--- src/rtl/cache_control_pkg.sv ---
// ---------------------------------------------------------------------------
// cache_control_pkg
//   Shared types and constants for the L1 data cache controller.
//   cache_state_t  : controller FSM states
//   lc3b_set_idx   : set index of the default 8-set cache
//   PMEM_SEL_*     : encodings of pmem_addr_sel
//   way_onehot()   : way number -> one-hot load_way vector
// ---------------------------------------------------------------------------
package cache_control_pkg;

   localparam int unsigned DEF_SET_BITS = 3;

   typedef logic [DEF_SET_BITS-1:0] lc3b_set_idx;

   typedef enum logic [1:0] {
      IDLE,
      WRITEBACK,
      ALLOCATE
   } cache_state_t;

   localparam logic [1:0] PMEM_SEL_CPU  = 2'd0;
   localparam logic [1:0] PMEM_SEL_WAY0 = 2'd1;
   localparam logic [1:0] PMEM_SEL_WAY1 = 2'd2;

   function automatic logic [1:0] way_onehot(input logic way);
      return way ? 2'b10 : 2'b01;
   endfunction

endpackage

--- src/rtl/cache_control_if.sv ---
// ---------------------------------------------------------------------------
// cache_control_if
//   Signal bundle between the cache controller and its surroundings
//   (CPU port, cache datapath status/controls, physical memory handshake).
//   modport slave  : the controller (cache_control)
//   modport master : the environment driving requests and status
// ---------------------------------------------------------------------------
interface cache_control_if #(
   parameter int unsigned SET_BITS = 3
);
   // CPU side
   logic                mem_read;
   logic                mem_write;
   logic [1:0]          mem_byte_enable;
   logic                mem_resp;
   // datapath status
   logic [SET_BITS-1:0] set_idx;
   logic                hit0;
   logic                hit1;
   logic                dirty0;
   logic                dirty1;
   // datapath controls
   logic [1:0]          load_way;
   logic                data_sel;
   logic                set_dirty;
   logic                clr_dirty;
   logic [1:0]          pmem_addr_sel;
   // physical memory
   logic                pmem_read;
   logic                pmem_write;
   logic                pmem_resp;

   modport slave (
      input  mem_read, mem_write, mem_byte_enable, set_idx,
             hit0, hit1, dirty0, dirty1, pmem_resp,
      output mem_resp, load_way, data_sel, set_dirty, clr_dirty,
             pmem_addr_sel, pmem_read, pmem_write
   );

   modport master (
      output mem_read, mem_write, mem_byte_enable, set_idx,
             hit0, hit1, dirty0, dirty1, pmem_resp,
      input  mem_resp, load_way, data_sel, set_dirty, clr_dirty,
             pmem_addr_sel, pmem_read, pmem_write
   );
endinterface

--- src/rtl/cache_control_lru.sv ---
// ---------------------------------------------------------------------------
// cache_lru
//   One LRU bit per set; bit value = way to evict next.
//   i_rd_idx / o_rd_val      : asynchronous read port
//   i_wr_idx / i_we / i_wr_val: synchronous write port
//   reset clears every bit to 0 (synchronous, active-high).
// ---------------------------------------------------------------------------
module cache_lru #(
   parameter int unsigned SET_BITS = 3
) (
   input  logic                clk,
   input  logic                reset,
   input  logic [SET_BITS-1:0] i_rd_idx,
   output logic                o_rd_val,
   input  logic [SET_BITS-1:0] i_wr_idx,
   input  logic                i_we,
   input  logic                i_wr_val
);
   localparam int unsigned NUM_SETS = 2**SET_BITS;

   logic [NUM_SETS-1:0] r_lru;

   always_ff @(posedge clk) begin
      if (reset)
         r_lru <= '0;
      else if (i_we)
         r_lru[i_wr_idx] <= i_wr_val;
   end

   assign o_rd_val = r_lru[i_rd_idx];
endmodule

--- src/rtl/cache_control.sv ---
// ---------------------------------------------------------------------------
// cache_control
//   Control FSM of the 2-way set-associative L1 data cache.
//   Hits complete in the IDLE cycle (write hits merge into the hit way);
//   misses write back a dirty victim, fill the line, then re-evaluate as a hit.
//   Ports: clk, reset (synchronous, active-high), bus (cache_control_if.slave)
// ---------------------------------------------------------------------------
module cache_control
   import cache_control_pkg::*;
#(
   parameter int unsigned SET_BITS = 3
) (
   input  logic          clk,
   input  logic          reset,
   cache_control_if.slave bus
);

   cache_state_t r_state, w_next;
   logic         r_victim, w_victim_next;

   logic w_lru_rd, w_lru_we, w_lru_val;
   logic w_is_write, w_req, w_hit, w_hit_way, w_victim_dirty;

   logic       w_mem_resp, w_data_sel, w_set_dirty, w_clr_dirty;
   logic       w_pmem_read, w_pmem_write;
   logic [1:0] w_load_way, w_pmem_addr_sel;

   cache_lru #(.SET_BITS(SET_BITS)) u_lru (
      .clk      (clk),
      .reset    (reset),
      .i_rd_idx (bus.set_idx),
      .o_rd_val (w_lru_rd),
      .i_wr_idx (bus.set_idx),
      .i_we     (w_lru_we),
      .i_wr_val (w_lru_val)
   );

   // write wins when both request lines are up; hit0 wins over hit1
   assign w_is_write     = bus.mem_write;
   assign w_req          = bus.mem_read | bus.mem_write;
   assign w_hit          = bus.hit0 | bus.hit1;
   assign w_hit_way      = ~bus.hit0 & bus.hit1;
   assign w_victim_dirty = w_lru_rd ? bus.dirty1 : bus.dirty0;

   always_ff @(posedge clk) begin
      if (reset) begin
         r_state  <= IDLE;
         r_victim <= 1'b0;
      end else begin
         r_state  <= w_next;
         r_victim <= w_victim_next;
      end
   end

   always_comb begin
      w_next          = r_state;
      w_victim_next   = r_victim;
      w_lru_we        = 1'b0;
      w_lru_val       = ~w_hit_way;
      w_mem_resp      = 1'b0;
      w_load_way      = 2'b00;
      w_data_sel      = 1'b0;
      w_set_dirty     = 1'b0;
      w_clr_dirty     = 1'b0;
      w_pmem_addr_sel = PMEM_SEL_CPU;
      w_pmem_read     = 1'b0;
      w_pmem_write    = 1'b0;

      // outputs are held off while reset is high so an abandoned fill
      // cannot load the arrays on a late pmem_resp
      if (!reset) begin
         unique case (r_state)
            IDLE: begin
               if (w_is_write && (bus.mem_byte_enable == 2'b00)) begin
                  w_mem_resp = 1'b1;
               end else if (w_req && w_hit) begin
                  w_mem_resp = 1'b1;
                  w_lru_we   = 1'b1;
                  if (w_is_write) begin
                     w_load_way  = way_onehot(w_hit_way);
                     w_set_dirty = 1'b1;
                  end
               end else if (w_req) begin
                  w_victim_next = w_lru_rd;
                  w_next        = w_victim_dirty ? WRITEBACK : ALLOCATE;
               end
            end
            WRITEBACK: begin
               w_pmem_write    = 1'b1;
               w_pmem_addr_sel = r_victim ? PMEM_SEL_WAY1 : PMEM_SEL_WAY0;
               if (bus.pmem_resp)
                  w_next = ALLOCATE;
            end
            ALLOCATE: begin
               w_pmem_read = 1'b1;
               if (bus.pmem_resp) begin
                  w_load_way  = way_onehot(r_victim);
                  w_data_sel  = 1'b1;
                  w_clr_dirty = 1'b1;
                  w_next      = IDLE;
               end
            end
            default: w_next = IDLE;
         endcase
      end
   end

   assign bus.mem_resp      = w_mem_resp;
   assign bus.load_way      = w_load_way;
   assign bus.data_sel      = w_data_sel;
   assign bus.set_dirty     = w_set_dirty;
   assign bus.clr_dirty     = w_clr_dirty;
   assign bus.pmem_addr_sel = w_pmem_addr_sel;
   assign bus.pmem_read     = w_pmem_read;
   assign bus.pmem_write    = w_pmem_write;

endmodule

--- src/flat_wrapper.sv ---
// flat-port wrapper written by rule: the top's interface ports become plain ports
module cache_control_flat import cache_control_pkg::*;
#(
   parameter int unsigned SET_BITS = 3
)
  (clk, reset, bus_mem_read, bus_mem_write, bus_mem_byte_enable, bus_set_idx, bus_hit0, bus_hit1, bus_dirty0, bus_dirty1, bus_pmem_resp, bus_mem_resp, bus_load_way, bus_data_sel, bus_set_dirty, bus_clr_dirty, bus_pmem_addr_sel, bus_pmem_read, bus_pmem_write);
  cache_control_if #(.SET_BITS(SET_BITS)) bus_i ();
  input  logic clk;
  input  logic reset;
  input wire logic [$bits(bus_i.mem_read)-1:0] bus_mem_read;
  input wire logic [$bits(bus_i.mem_write)-1:0] bus_mem_write;
  input wire logic [$bits(bus_i.mem_byte_enable)-1:0] bus_mem_byte_enable;
  input wire logic [$bits(bus_i.set_idx)-1:0] bus_set_idx;
  input wire logic [$bits(bus_i.hit0)-1:0] bus_hit0;
  input wire logic [$bits(bus_i.hit1)-1:0] bus_hit1;
  input wire logic [$bits(bus_i.dirty0)-1:0] bus_dirty0;
  input wire logic [$bits(bus_i.dirty1)-1:0] bus_dirty1;
  input wire logic [$bits(bus_i.pmem_resp)-1:0] bus_pmem_resp;
  output wire logic [$bits(bus_i.mem_resp)-1:0] bus_mem_resp;
  output wire logic [$bits(bus_i.load_way)-1:0] bus_load_way;
  output wire logic [$bits(bus_i.data_sel)-1:0] bus_data_sel;
  output wire logic [$bits(bus_i.set_dirty)-1:0] bus_set_dirty;
  output wire logic [$bits(bus_i.clr_dirty)-1:0] bus_clr_dirty;
  output wire logic [$bits(bus_i.pmem_addr_sel)-1:0] bus_pmem_addr_sel;
  output wire logic [$bits(bus_i.pmem_read)-1:0] bus_pmem_read;
  output wire logic [$bits(bus_i.pmem_write)-1:0] bus_pmem_write;
  assign bus_i.mem_read = bus_mem_read;
  assign bus_i.mem_write = bus_mem_write;
  assign bus_i.mem_byte_enable = bus_mem_byte_enable;
  assign bus_i.set_idx = bus_set_idx;
  assign bus_i.hit0 = bus_hit0;
  assign bus_i.hit1 = bus_hit1;
  assign bus_i.dirty0 = bus_dirty0;
  assign bus_i.dirty1 = bus_dirty1;
  assign bus_i.pmem_resp = bus_pmem_resp;
  assign bus_mem_resp = bus_i.mem_resp;
  assign bus_load_way = bus_i.load_way;
  assign bus_data_sel = bus_i.data_sel;
  assign bus_set_dirty = bus_i.set_dirty;
  assign bus_clr_dirty = bus_i.clr_dirty;
  assign bus_pmem_addr_sel = bus_i.pmem_addr_sel;
  assign bus_pmem_read = bus_i.pmem_read;
  assign bus_pmem_write = bus_i.pmem_write;
  cache_control #(.SET_BITS(SET_BITS)) u_core (.clk(clk), .reset(reset), .bus(bus_i));
endmodule
--- config.mk ---
export PLATFORM = asap7
export DESIGN_NAME = cache_control_flat
export DESIGN_NICKNAME = d
export VERILOG_FILES = /design/src/rtl/cache_control_pkg.sv /design/src/rtl/cache_control_if.sv /design/src/rtl/cache_control_lru.sv /design/src/rtl/cache_control.sv /design/src/flat_wrapper.sv
export SDC_FILE = /design/constraint.sdc
export NUM_CORES = 1
export LEC_CHECK = 0
export BUFFER_PORTS_ARGS = -buffer_cell BUFx2_ASAP7_75t_R
export CAP_MARGIN = 30
export CORE_MARGIN = 1
export CORE_UTILIZATION = 37
export CORNER = BC
export DETAILED_ROUTE_END_ITERATION = 12
export HOLD_SLACK_MARGIN = 5.0
export PLACE_DENSITY = 0.72
export SETUP_SLACK_MARGIN = 5.0
export SLEW_MARGIN = 20
export SYNTH_ARGS = -nofsm -noshare
export SYNTH_HDL_FRONTEND = slang
export SYNTH_SLANG_ARGS = --single-unit
--- constraint.sdc ---
# times in ps, capacitances in fF
create_clock -name clk -period 220 [get_ports clk]
set_clock_uncertainty 5 [all_clocks]
set_input_delay 44 -clock clk [delete_from_list [all_inputs] [get_ports clk]]
set_output_delay 44 -clock clk [all_outputs]
set_load 10 [all_outputs]
--- asap7_excerpts/config.mk ---
# Excerpt of asap7/config.mk
# A value set with ?= is a default, which the design's own settings replace.
export DONT_USE_CELLS          = *x1p*_ASAP7* *xp*_ASAP7*
export DONT_USE_CELLS          += SDF* ICG*
export IO_PLACER_H             ?= M4
export IO_PLACER_V             ?= M5
export MIN_ROUTING_LAYER       ?= M2
export MIN_CLK_ROUTING_LAYER   ?= M4
export MAX_ROUTING_LAYER       ?= M7
--- asap7_excerpts/tech.lef ---
# Excerpt of asap7/lef/asap7_tech_1x_201209.lef
LAYER M1
  TYPE ROUTING ;
  DIRECTION VERTICAL ;
  PITCH 0.036 ;
  WIDTH 0.018 ;
END M1
LAYER M2
  TYPE ROUTING ;
  DIRECTION HORIZONTAL ;
  WIDTH 0.018 ;
  PITCH 0.045 0.036 ;
END M2
LAYER M3
  TYPE ROUTING ;
  DIRECTION VERTICAL ;
  PITCH 0.036 ;
  WIDTH 0.018 ;
END M3
LAYER M4
  TYPE ROUTING ;
  DIRECTION HORIZONTAL ;
  PITCH 0.048 ;
  WIDTH 0.024 ;
END M4
LAYER M5
  TYPE ROUTING ;
  DIRECTION VERTICAL ;
  PITCH 0.048 ;
  WIDTH 0.024 ;
END M5
LAYER M6
  TYPE ROUTING ;
  DIRECTION HORIZONTAL ;
  PITCH 0.064 ;
  WIDTH 0.032 ;
END M6
LAYER M7
  TYPE ROUTING ;
  DIRECTION VERTICAL ;
  PITCH 0.064 ;
  WIDTH 0.032 ;
  TYPE ROUTING ;
  DIRECTION VERTICAL ;
END M7
# Excerpt of asap7/lef/asap7sc7p5t_28_R_1x_220121a.lef
SITE asap7sc7p5t
  CLASS CORE ;
  SIZE 0.054 BY 0.270 ;
END asap7sc7p5t
--- asap7_excerpts/setRC.tcl ---
# Excerpt of asap7/setRC.tcl
# Resistance in kohm and capacitance in fF, per um of wire. Final timing uses extracted values instead.
set_layer_rc -layer M2 -resistance 4.62311E-02 -capacitance 1.84542E-01
set_layer_rc -layer M3 -resistance 3.63251E-02 -capacitance 1.53955E-01
set_layer_rc -layer M4 -resistance 2.03083E-02 -capacitance 1.89434E-01
set_layer_rc -layer M5 -resistance 1.93005E-02 -capacitance 1.71593E-01
set_layer_rc -layer M6 -resistance 1.18619E-02 -capacitance 1.76146E-01
set_layer_rc -layer M7 -resistance 1.25311E-02 -capacitance 1.47030E-01
set_wire_rc -signal -resistance 3.23151E-02 -capacitance 1.73323E-01
set_wire_rc -clock -resistance 5.13971E-02 -capacitance 1.44549E-01
--- asap7_excerpts/cells.lib ---
/* Parts of the Liberty data used for synthesis and timing (excerpt, values as in the source). It
   holds, for a selection of cell families, the type with the most instances after synthesis (run
   1). It also covers part of the worst setup path after layout (run 1). Delay tables are given for
   some arcs of that path. All files have the units and conditions of the first. Other cells,
   attributes and tables are omitted. */
/* asap7/lib/NLDM/asap7sc7p5t_INVBUF_RVT_FF_nldm_220122.lib.gz */
library (asap7sc7p5t_INVBUF_RVT_FF_nldm_211120) {
  delay_model : table_lookup;
  capacitive_load_unit (1,ff);
  leakage_power_unit : "1pW";
  time_unit : "1ps";
  voltage_unit : "1V";
  nom_temperature : 0;
  nom_voltage : 0.77;
  operating_conditions (PVT_0P77V_0C) {
    process : 1;
    temperature : 0;
    voltage : 0.77;
  }
  lu_table_template (delay_template_7x7_x1) {
    variable_1 : input_net_transition;
    variable_2 : total_output_net_capacitance;
  }
  cell (BUFx3_ASAP7_75t_R) {
    area : 0.08748;
    pin (Y) {
      direction : output;
      function : "A";
      timing () {
        related_pin : "A";
        timing_sense : positive_unate;
        timing_type : combinational;
        cell_fall (delay_template_7x7_x1) {
          index_1 ("5, 10, 20, 40, 80, 160, 320");
          index_2 ("1.44, 2.88, 5.76, 11.52, 23.04, 46.08, 92.16");
          values ( \
            "12.1753, 13.7857, 16.5021, 21.2998, 30.376, 48.2728, 83.9723", \
            "13.7892, 15.4008, 18.1104, 22.91, 31.9999, 49.9048, 85.5989", \
            "16.8735, 18.4813, 21.196, 26.0084, 35.091, 52.977, 88.6855", \
            "21.4569, 23.1935, 26.0286, 30.9357, 40.0614, 57.9568, 93.6266", \
            "27.9178, 29.7985, 32.795, 37.8172, 47.0131, 64.9496, 100.498", \
            "36.7644, 38.8452, 42.1467, 47.4446, 56.6964, 74.5096, 110.114", \
            "49.6091, 51.953, 55.6697, 61.3955, 71.0156, 88.8578, 124.479" \
          );
        }
      }
    }
    pin (A) {
      direction : input;
      capacitance : 0.693513;
    }
  }
  cell (INVx1_ASAP7_75t_R) {
    area : 0.04374;
    leakage_power () {
      value : 32.6162;
    }
    pin (Y) {
      direction : output;
      function : "!A";
    }
    pin (A) {
      direction : input;
      capacitance : 0.683716;
    }
  }
}
/* asap7/lib/NLDM/asap7sc7p5t_OA_RVT_FF_nldm_211120.lib.gz */
library (asap7sc7p5t_OA_RVT_FF_nldm_211120) {
  cell (OAI21x1_ASAP7_75t_R) {
    area : 0.11664;
    leakage_power () {
      value : 91.5746;
    }
    pin (Y) {
      direction : output;
      function : "(!A1 * !A2) + (!B)";
    }
    pin (A1) {
      direction : input;
      capacitance : 1.23921;
    }
    pin (A2) {
      direction : input;
      capacitance : 1.07892;
    }
    pin (B) {
      direction : input;
      capacitance : 1.37889;
    }
  }
}
/* asap7/lib/NLDM/asap7sc7p5t_SIMPLE_RVT_FF_nldm_211120.lib.gz */
library (asap7sc7p5t_SIMPLE_RVT_FF_nldm_250407) {
  cell (AND3x1_ASAP7_75t_R) {
    area : 0.08748;
    cell_leakage_power : 64.4823;
    leakage_power () {
      value : 64.4823;
    }
    pin (Y) {
      direction : output;
      function : "(A * B * C)";
    }
    pin (A) {
      direction : input;
      capacitance : 0.653322;
    }
    pin (B) {
      direction : input;
      capacitance : 0.612447;
    }
    pin (C) {
      direction : input;
      capacitance : 0.645417;
    }
  }
  cell (NAND2x1_ASAP7_75t_R) {
    area : 0.08748;
    cell_leakage_power : 73.0228;
    leakage_power () {
      value : 73.0228;
    }
    pin (Y) {
      direction : output;
      function : "(!A) + (!B)";
    }
    pin (A) {
      direction : input;
      capacitance : 1.07898;
    }
    pin (B) {
      direction : input;
      capacitance : 1.08055;
    }
  }
}
/* asap7/lib/NLDM/asap7sc7p5t_SEQ_RVT_FF_nldm_220123.lib */
library (asap7sc7p5t_SEQ_RVT_FF_nldm_220123) {
  lu_table_template (delay_template_7x7) {
    variable_1 : input_net_transition;
    variable_2 : total_output_net_capacitance;
  }
  cell (DFFHQNx1_ASAP7_75t_R) {
    area : 0.2916;
    leakage_power () {
      value : 150.698;
    }
    pin (QN) {
      direction : output;
      function : "IQN";
      timing () {
        related_pin : "CLK";
        timing_sense : non_unate;
        timing_type : rising_edge;
        cell_fall (delay_template_7x7) {
          index_1 ("5, 10, 20, 40, 80, 160, 320");
          index_2 ("0.72, 1.44, 2.88, 5.76, 11.52, 23.04, 46.08");
          values ( \
            "32.221, 35.789, 41.5655, 50.4255, 65.2031, 92.4605, 145.878", \
            "33.746, 37.3171, 43.095, 51.954, 66.7169, 93.9906, 147.409", \
            "36.461, 40.0331, 45.8049, 54.6668, 69.46, 96.7046, 150.123", \
            "40.3932, 43.9543, 49.7248, 58.5865, 73.3693, 100.627, 154.045", \
            "45.564, 49.1282, 54.8955, 63.7651, 78.5317, 105.809, 159.231", \
            "52.3004, 55.8437, 61.6145, 70.4879, 85.2735, 112.537, 165.966", \
            "60.604, 64.1543, 69.9242, 78.7897, 93.5819, 120.861, 174.31" \
          );
        }
      }
    }
    pin (CLK) {
      direction : input;
      capacitance : 0.52201;
    }
    pin (D) {
      direction : input;
      capacitance : 0.62135;
    }
    ff (IQN,IQNN) {
      clocked_on : "CLK";
      next_state : "!D";
    }
  }
}
# --- Yosys cells after proc, flatten, opt, wreduce, memory -nomap -nowiden ---
# Index checks and enable logic that the tools add are counted.
# Widths: inputs -> output; s select.
totals:
  register_bits: 11
  out_inout_bits: 10
op_classes:
  magnitude_cmp: 2
  mux: 42
  n_eq_ne: 7
  n_reduce_logical: 7
  bitwise_logic: 7
ops:
  columns: ["operator", "count"]
  rows:
  - ["$mux 2", 15]
  - ["$mux 1", 22]
  - ["$bwmux 8", 1]
  - ["$ne 2x2->1 const B", 4]
  - ["$pmux 2 s3", 1]
  - ["$reduce_and 5->1", 1]
  - ["$logic_not 2->1", 2]
  - ["$lt 3x4->1 const B", 1]
  - ["$not 1->1", 4]
  - ["$pmux 2 s2", 1]
  - ["$reduce_and 4->1", 1]
  - ["$bmux 1 s3", 1]
  - ["$demux 1 s3", 1]
  - ["$ge 3x1->1 const B", 1]
  - ["$logic_and 1x1->1", 3]
  - ["$eq 2x1->1 const B", 1]
  - ["$eq 2x2->1 const B", 1]
  - ["$ne 2x1->1 const B", 1]
  - ["$or 1x1->1", 2]
  - ["$and 1x1->1", 1]

# --- Depth between registers and ports, before layout ---
# Gate-level depths: netlist (run 1).
logic_depth:
  ltp_word: 8
  ltp_mapped: 6
  ltp_nobuf: 6

# --- Cells and area by module ---
# Synthesis (run 1) repeated with hierarchy kept, for this count alone.
hier_totals:
  hier_cells: 103
  hier_area_um2: 11.445
modules_own_cells:
  columns: ["module", "seq_area_each_um2", "area_per_inst_um2", "n_inst", "cells_each"]
  rows:
  - ["cache_lru", 2.333, 6.619, 1, 57]
  - ["cache_control", 0.875, 4.826, 1, 46]

# --- Least setup slack after synthesis (run 1) ---
# OpenSTA, ideal clock, no wires.
synth_timing:
  kind: "register -> output"
  startpoint: "register u_core.r_state[1]"
  endpoint: "output bus_load_way[0]"
  n_path_buf: 0
  stages_incl_launch_ff: 5
  path_slack_ps: -18.6
  arrival_ps: 189.6
  required_ps: 171.0
  cell_sequence: "DFFHQNx1 -> INVx1 -> AND3x1 -> AND2x2 -> AO32x1"
synth_via:
  elab_chain_cells: 3
synth_rtl:
  columns: ["item", "line", "rtl"]
  rows:
  - ["start: declaration", "cache_control.sv:18", "cache_state_t r_state, w_next;"]
  - ["start signal: assignment", "cache_control.sv:50", "r_state <= w_next;"]
  - ["$eq 2x2->1 or $logic_not 2->1 (tied branches)", "cache_control.sv:72", "unique case (r_state)"]
  - ["$pmux 2 s2 (*)", "cache_control.sv:72", null]
  - ["$mux 2 (*)", "cache_control.sv:71", "if (!reset) begin"]
  - ["end: declaration", "flat_wrapper.sv:20", "output wire logic [$bits(bus_i.load_way)-1:0] bus_load_way;"]
# Every way passes the cells marked *; elsewhere a longest branch is shown, timed or not.

# --- Worst setup path after layout (run 1) ---
layout_timing:
  startpoint: "register u_core.r_state[1]"
  endpoint: "output bus_load_way[1]"
# The elaborated chain is that of the path after synthesis.

# --- Use of the excerpt's cells after synthesis (run 1) ---
synth_cell_usage:
  columns: ["cell_type", "count", "area_um2"]
  rows:
  - ["INVx1", 13, 0.569]
  - ["DFFHQNx1", 11, 3.208]
  - ["OAI21x1", 8, 0.933]
  - ["AND3x1", 8, 0.700]
  - ["NAND2x1", 7, 0.612]
  - ["types not in the excerpt (16)", 47, 4.826]
  - ["all cells", 94, 10.848]

# --- Worst setup path after layout (run 1), arc by arc ---
# Loads are pin plus wire capacitance. Wire resistance can move a delay away from a plain table lookup.
layout_path_start:
  kind: "register -> output"
  launch_clk_at_ps: 29.5
layout_arcs:
  columns: ["cell_type", "arc", "edges", "input_wire_delay_ps", "input_transition_ps", "fanout", "load_cap_fF", "cell_delay_ps", "out_arrival_ps"]
  rows:
  - ["DFFHQNx1", "CLK->QN", "rise->fall", 0.0, 15.8, 2, 1.95, 40.9, 70.4]
  - ["BUFx3", "A->Y", "fall->fall", 0.1, 20.4, 2, 2.18, 17.7, 88.2]
  - ["INVx2", "A->Y", "fall->rise", 0.2, 7.5, 1, 0.68, 4.5, 92.9]
  - ["AND3x2", "A->Y", "rise->rise", 0.0, 4.3, 2, 1.88, 20.5, 113.4]
  - ["AND2x4", "A->Y", "rise->rise", 0.1, 11.7, 4, 2.43, 15.0, 128.5]
  - ["AO32x2", "B2->Y", "rise->rise", 0.3, 7.7, 1, 1.51, 21.4, 150.2]
  - ["BUFx6f", "A->Y", "rise->rise", 0.2, 11.3, 1, 10.12, 16.5, 166.9]
layout_path_end:
  arrival_ps: 167.8
  required_ps: 171.0
  path_slack_ps: 3.2

==> results of run 1 <==
final timing paths:
kind | depth (start not counted) | from | slack (ps) | end
worst max-delay path | 6 | u_core.r_state[1] | 3 | bus_load_way[1]
worst min-delay path | 3 | bus_pmem_resp | 29 | u_core.r_state[0]
worst max register to register | 7 | u_core.r_state[1] | 49 | u_core.u_lru.r_lru[3]
worst min register to register | 2 | u_core.u_lru.r_lru[7] | 40 | u_core.u_lru.r_lru[7]
synthesized netlist by cell type, drive strengths merged, types with 2 or more instances:
cell / number
AND2: 8
AND3: 9
AO21: 5
AO32: 3
AOI21: 2
BUF: 3
DFFHQN: 11
INV: 14
NAND2: 8
OA21: 3
OA211: 6
OA22: 3
OAI21: 8
OR2: 3
OR3: 6
area by class of cell:
type	count	area (sq um)	area share
Clock buffer	4	0.292	0.0197
Inverter	14	0.642	0.0433
Multi-Input combinational cell	66	6.91	0.466
Sequential cell	11	3.21	0.216
Tap cell	38	1.11	0.0747
Timing Repair Buffer	32	2.67	0.180
per-layer routing:
layer / part of all wire / GRT usage
M2: 0.43 / 0.118
M3: 0.46 / 0.0945
M4: 0.088 / 0.0197
M5: 0.018 / 0.0149
M6: 0 / 0
M7: 0 / 0
state kept, by name, summed over array words and instances, names as in the netlist:
| name | cells |
|---|---|
| u_core.r_victim | 1 |
| u_core.r_state | 2 |
| u_core.u_lru.r_lru | 8 |
worst max-delay path, delay by kind of cell (launching register included):
family | cells | cell delay, ps
compound gates | 1 | 21
buf+inv | 3 | 39
simple gates | 2 | 35
flops | 1 | 41
report_power, final:
part	total (mW)	leakage, nW	switching, mW	internal (mW)
clock	0.0507	0.174	0.0266	0.0241
combinational	0.0664	7.90	0.0353	0.0312
sequential	0.0812	1.81	0.00193	0.0793
total	0.198	9.88	0.0638	0.135
logic make-up after synthesis:
family | Yosys count | share of synthesized area
AOI/OAI and AO/OA | 30 | 0.313
and+or+nand+nor | 36 | 0.313
buffers and inverters | 17 | 0.0780
DFF | 11 | 0.296
what timing repair did:
item                                    4_1_cts  5_1_grt
pin swaps                                     5        3
endpoints found under the setup margin        3        5
setup buffers                                 4        1
resized for setup                             9        3
hold endpoints to repair                      0        0
==> results.cfg, run 1 <==
[synthesis]
synth.avg_cell_area_sq_um = 0.115
synth_top_area_frac = 0.296
syn_inst = 94
synth_warnings = 1
ys_types = 21
synthFlopType = DFFHQNx1
synth.cell_area_sq_um = 10.8
async_flop_share = 0
yosys.area.top_type = DFFHQNx1
yosys_register_bits = 11
yosys-top-cells-area = DFFHQNx1, OAI21x1, AND3x1
seq_area_frac_synth = 0.296
syn-num-nets = 108

[route]
ant_nets = 0
dr_wl_m4_um = 19
routed_wl_um = 217
m2Wirelength_um = 94
wl_m3_um = 99
wl_per_cell_um = 1.32
drt_iter0_drc = 11
drtPass1Iterations = 3
routed_via_density = 5.56
num_vias = 918
drc_errors = 0

[timing]
max_freq_mhz = 4610
finalSetupTns_ps = 0
slew_viol_final = 0
setup_violations = 0
slew_headroom = 0.875
min_period_ps = 217
worstMarginPinSlew_ps = 40.1
min_period_over_period = 0.985
rsz0062_at_grt = true
hold_viol = 0
fin_ws_ps = 3.24
hold_slack_ps = 29.2

[clock_tree]
htree_levels = 1
clk_pin_slew_worst_paths_ps = 16
clock_sinks = 11
cts-root-buf = BUFx2
clk_path_buf_depth = 2
holdBufCountCts = 0
cts_buffers = 3
cts_tree = built
clk_latency_ps = 30

[global_routing]
overflow = 0
grt_pass1_vias = 893
grt_pass1_wl_um = 376
grt_max_degree = 11
track_usage = 0.0507

[final_layout]
fill_cells = 158
most-common-layout-cells = BUFx2, INVx1, DFFHQNx1
final_util = 0.541
layout_commonest_cell = BUFx2
final_cells = 165
finish.instance_area_sq_um = 14.8
num_antenna_cells = 0
layout-drive-gt1-share = 0.528
nets = 142
area_growth_pct = 36.7

[floorplanning]
io_pins = 24
rows = 19
die_w_um = 7.41
dieHeight_um = 7.41
dieArea_sq_um = 55.0
start_util = 0.396
core_area_sq_um = 27.4

[setup_path]
critPathMaxFanout = 4
crit_slowest_cell = DFFHQNx1
crit_path_max_incr_delay_ps = 41
cp_cell_sequence = BUFx3 > INVx2 > AND3x2 > AND2x4 > AO32x2 > BUFx6f
crit_path_start_kind = register
path_class = register to output pin
worstPathArrival_ps = 168
end_kind = output pin
crit_required_ps = 171

[status]
outcome = finished, final reports clean

[pwr]
vdd_drop_max_v = 0.00458
power_density_mw_per_mm2 = 13400
power_mw = 0.198
leakagePower_nw = 9.88

[placement]
dpl_cell_area_sq_um = 13.8
dp_cells = 156
hpwl_um = 177
gp_congestion = 0.460
preCtsSetupSlack_ps = 3.63
portBuffers = 23

[job]
drv_cap = 0

[hold_path]
hold_class = input pin to register
No activity file was read; power rests on OpenSTA's default activity.
==> inputs of run 2 (changes only) <==
==> constraint.sdc (replaced) <==
# times in ps, capacitances in fF
create_clock -name clk -period 205 [get_ports clk]
set_clock_uncertainty 5 [all_clocks]
set_input_delay 41 -clock clk [delete_from_list [all_inputs] [get_ports clk]]
set_output_delay 41 -clock clk [all_outputs]
set_load 10 [all_outputs]
==> run 2 against run 1 <==
Against the previous run: the flow now finishes with violations (setup timing); critical endpoint unchanged; highest routed layer unchanged; clock power grew 6.1%; core utilization rose by 2.6 points; final cell count increased by 0.61%; first-iteration DRC count fell by 45%; clock-buffer cell count unchanged.
==> results.cfg, run 2 (synthesized netlist as in run 1, its figures left out) <==
[final_layout]
num_antenna_cells = 0
layout_commonest_cell = BUFx2
most-common-layout-cells = BUFx2, INVx1, BUFx3
largestRegisters = u_core.u_lru.r_lru: 8 flops, u_core.r_state: 2 flops, u_core.r_victim: 1 flops
layout-drive-gt1-share = 0.531
area_growth_pct = 43.1
largest_reg_flops = 8
regMostFlops = u_core.u_lru.r_lru
nets = 143
fill_cells = 150

[setup_path]
critPathMaxFanout = 3
crit_required_ps = 159
crit_family = flip-flops
cp_cell_sequence = BUFx3 > INVx2 > AND3x4 > AND2x4 > AO32x2 > BUFx6f
reg2reg_depth = 7
crit_end = bus_load_way[1]
worstPathArrival_ps = 168
path_class = register to output pin
crit_path_start_kind = register
reg2reg_from = u_core.r_state[1]
r2r_slack_ps = 34
crit_path_max_incr_delay_ps = 42
end_kind = output pin
crit_cells = 6
critPathBufInv = 3
crit_slowest_cell = DFFHQNx1
reg2reg_to = u_core.u_lru.r_lru[3]
crit_path_start = u_core.r_state[1]

[hold_path]
hold_class = input pin to register

[timing]
hold_slack_ps = 26.9
max_freq_mhz = 4680
slew_viol_final = 0
min_period_over_period = 1.04
slew_headroom = 0.879
hold_viol = 0
worstMarginPinSlew_ps = 38.7
setup_violations = 3
min_period_ps = 214
rsz0062_at_grt = true
fin_ws_ps = -8.82

[global_routing]
grt_max_degree = 11
grt_pass1_vias = 911
grt_use_m2 = 0.116
grtUsagem3 = 0.112
globalRoutem4Util = 0.0205
grt_pass1_wl_um = 399
track_usage = 0.0546
busiest_layer = M2
overflow = 0

[clock_tree]
htree_levels = 1
clock_sinks = 11
cts_buffers = 3
clk_pin_slew_worst_paths_ps = 16
cts-root-buf = BUFx2
clk_path_buf_depth = 2
cts_tree = built
clk_latency_ps = 30
holdBufCountCts = 0

[route]
drtPass1Iterations = 2
wl_per_cell_um = 1.38
drt_iter0_drc = 6
drc_errors = 0
ant_nets = 0
routed_via_density = 5.79
num_vias = 961
routed_wl_um = 229

[pwr]
leakagePower_nw = 10.9
vdd_drop_max_v = 0.00478
power_density_mw_per_mm2 = 13900
power_mw = 0.216

[floorplanning]
core_area_sq_um = 27.4
dieHeight_um = 7.41
rows = 19
die_w_um = 7.41
dieArea_sq_um = 55.0
start_util = 0.396
io_pins = 24

[placement]
preCtsSetupSlack_ps = -4.23
portBuffers = 23
hpwl_um = 185
gp_congestion = 0.460

[status]
outcome = complete, but fails checks
violations = setup timing

[job]
drv_cap = 0
-- run 2: changes by cell type in the layout (fill, tap and decap cells not counted) --
cell	change
AND2x2	-1
AND3x4	+1
BUFx6f	+4
AND2x4	+1
BUFx4f	-1
AND3x2	-1
BUFx2	-5
BUFx3	+2
BUFx12f	+1
-- run 2: per-layer routing --
| metal | wire length (um) | up-vias |
|---|---|---|
| M1 | - | 394 |
| M2 | 91 | 501 |
| M3 | 111 | 60 |
| M4 | 22 | 6 |
| M5 | 4 | 0 |
| M6 | 0 | 0 |
| M7 | 0 | - |
-- run 2: worst min path at each step --
stage                                startpoint                    end  slack, ps  depth (start not counted)
final                             bus_pmem_resp      u_core.r_state[0]         27                          3
after global placement    u_core.u_lru.r_lru[1]  u_core.u_lru.r_lru[1]         39                          2
after floorplan           u_core.u_lru.r_lru[1]  u_core.u_lru.r_lru[1]         38                          2
after detailed placement  u_core.u_lru.r_lru[3]  u_core.u_lru.r_lru[3]         40                          2
after CTS                         bus_pmem_resp      u_core.r_state[0]         27                          3
after global routing              bus_pmem_resp      u_core.r_state[0]         26                          3
-- run 2: through the flow --
step                      cells  utilization  area [sq um]  setup TNS (ps)
after global placement      158        0.516          14.1           -2.60
final                       166        0.566          15.5           -17.8
after detailed placement    158        0.516          14.1           -4.23
after floorplan              94            -          11.1               0
after CTS                   166        0.559          15.3           -17.1
after global routing        166        0.566          15.5           -41.6
-- run 2: worst register-to-register path: stages, from the launching register on --
cell and delay [ps]:
DFFHQNx1 40, NAND2x1 16, NOR2x1 13, AND3x4 20, BUFx3 16, NAND2x2 17
OR3x1 17, AND3x1 18
-- run 2: area by class of cell --
type / instances / area, sq um / area share
Multi-Input combinational cell: 66 / 7.07 / 0.455
Sequential cell: 11 / 3.21 / 0.207
Timing Repair Buffer: 33 / 3.21 / 0.207
Tap cell: 38 / 1.11 / 0.0714
Inverter: 14 / 0.642 / 0.0413
Clock buffer: 4 / 0.292 / 0.0188
-- run 2: repair_timing --
action	CTS	global route
endpoints found under the setup margin	8	9
pin swaps	5	3
setup buffers	4	0
resized for setup	24	3
-- run 2: power breakdown --
group / switching [mW] / internal (mW) / total (mW)
clock network: 0.0279 / 0.0259 / 0.0538
registers: 0.00209 / 0.0851 / 0.0872
logic: 0.0386 / 0.0361 / 0.0747
==> inputs of run 3 (changes only) <==
==> constraint.sdc (replaced) <==
# times in ps, capacitances in fF
create_clock -name clk -period 260 [get_ports clk]
set_clock_uncertainty 5 [all_clocks]
set_input_delay 52 -clock clk [delete_from_list [all_inputs] [get_ports clk]]
set_output_delay 52 -clock clk [all_outputs]
set_load 10 [all_outputs]
==> run 3 against run 2 <==
Against the previous run: the run now ends clean; wire length is 4.8% lower; critical path depth shrank 1; highest routed layer unchanged; non-clock buffer count decreased by 7; sequential power down 21%; clock power down 21%; worst hold slack gained 10 ps; die area is the same; final area shrank 10%; sequential share of layout area rose by 2.4 points.
==> results.cfg, run 3 (synthesized netlist as in run 1, its figures left out) <==
[clock_tree]
clock_sinks = 11
clk_path_buf_depth = 2
cts-root-buf = BUFx2
clk_pin_slew_worst_paths_ps = 16
cts_buffers = 3
cts_tree = built
clk_latency_ps = 29
htree_levels = 1

[pwr]
leakagePower_nw = 8.84
power_density_mw_per_mm2 = 11500
vdd_drop_max_v = 0.00397

[final_layout]
fill_cells = 156
layout-drive-gt1-share = 0.471
layout_commonest_cell = BUFx2
largest_reg_flops = 8
regMostFlops = u_core.u_lru.r_lru
register_area_sq_um = 3.22
area_growth_pct = 28.9
nets = 136
num_antenna_cells = 0
multiInputGateArea_sq_um = 6.79
largestRegisters = u_core.u_lru.r_lru: 8 flops, u_core.r_state: 2 flops, u_core.r_victim: 1 flops
most-common-layout-cells = BUFx2, INVx1, DFFHQNx1

[setup_path]
r2r_slack_ps = 85
crit_required_ps = 203
worstPathArrival_ps = 189
reg2reg_depth = 6
end_kind = output pin
crit_path_start_kind = register
reg2reg_to = u_core.u_lru.r_lru[3]
path_class = register to output pin
reg2reg_from = u_core.r_state[1]
critPathMaxFanout = 5

[timing]
max_freq_mhz = 4070
rsz0062_at_grt = false
hold_viol = 0
finalSetupTns_ps = 0
min_period_ps = 246
setup_violations = 0
slew_viol_final = 0
slew_headroom = 0.877
worstMarginPinSlew_ps = 39.4
min_period_over_period = 0.944
hold_slack_ps = 37.2

[route]
routed_via_density = 5.65
drc_errors = 0
num_vias = 898
ant_nets = 0
routed_wl_um = 218
drtPass1Iterations = 3
drt_iter0_drc = 3
wl_per_cell_um = 1.37

[placement]
portBuffers = 23
hpwl_um = 182
gp_congestion = 0.458

[global_routing]
track_usage = 0.0497
grt_pass1_vias = 836
grt_max_degree = 12
overflow = 0
grt_pass1_wl_um = 367

[hold_path]
holdPathStages = 3
hold_class = input pin to register
hold_end = u_core.r_state[0]
hp-start = bus_pmem_resp

[floorplanning]
die_w_um = 7.41
dieArea_sq_um = 55.0
start_util = 0.396
dieHeight_um = 7.41
core_area_sq_um = 27.4
io_pins = 24
rows = 19

[status]
outcome = finished, final reports clean

[job]
drv_cap = 0
## run 3: per-layer routing
metal / wire (um) / track usage / up-vias
M7: 0 / 0 / -
M6: 0 / 0 / 0
M5: 1 / 0.00895 / 0
M4: 21 / 0.0197 / 3
M3: 94 / 0.0896 / 53
M2: 100 / 0.124 / 462
M1: - / - / 380
## run 3: worst max path at each step
| stage | from | cells past startpoint | endpoint |
|---|---|---|---|
| 5_1_grt | u_core.r_state[1] | 5 | bus_load_way[0] |
| 3_3_place_gp | bus_mem_write | 6 | bus_load_way[0] |
| 6_report | u_core.r_state[1] | 5 | bus_load_way[0] |
| 3_5_place_dp | bus_mem_write | 6 | bus_load_way[0] |
| 4_1_cts | u_core.r_state[1] | 5 | bus_load_way[0] |
| 2_1_floorplan | reset | 4 | bus_load_way[0] |
## run 3: timing repair
action / in CTS / in global routing
hold buffers: 0 / 0
resized for setup: 0 / 1
setup buffers: 0 / 2
endpoints found under the setup margin: 0 / 1
## run 3: layout make-up
cell class                 instances  share of cell area
multi-input combinational         66               0.486
inverter                          14              0.0448
timing repair buffer              26               0.139
clock buffer                       4              0.0209
tap                               38              0.0792
sequential                        11               0.230
## run 3: per-stage QoR
stage | setup WS [ps] | area [sq um] | power, mW | utilization | instances
2_1_floorplan | 6.35 | 10.8 | 0.109 | - | 94
3_3_place_gp | 29.5 | 13.5 | 0.120 | 0.492 | 153
3_5_place_dp | 26.3 | 13.5 | 0.120 | 0.492 | 153
4_1_cts | 7.22 | 13.8 | 0.161 | 0.503 | 157
5_1_grt | 7.99 | 14.0 | 0.166 | 0.510 | 159
6_report | 14.5 | 14.0 | 0.161 | 0.510 | 159
## run 3: power breakdown
part	switching, mW	internal (mW)	leakage, nW
registers	0.00177	0.0672	1.85
logic	0.0285	0.0215	6.81
clock network	0.0218	0.0204	0.174
total	0.0521	0.109	8.84
## run 3: critical path, stage by stage, from the launching register on
cell and delay, ps:
DFFHQNx2 47, NAND2x1 16, NOR2x1 17, AND3x4 28, AO32x1 23, BUFx2 25
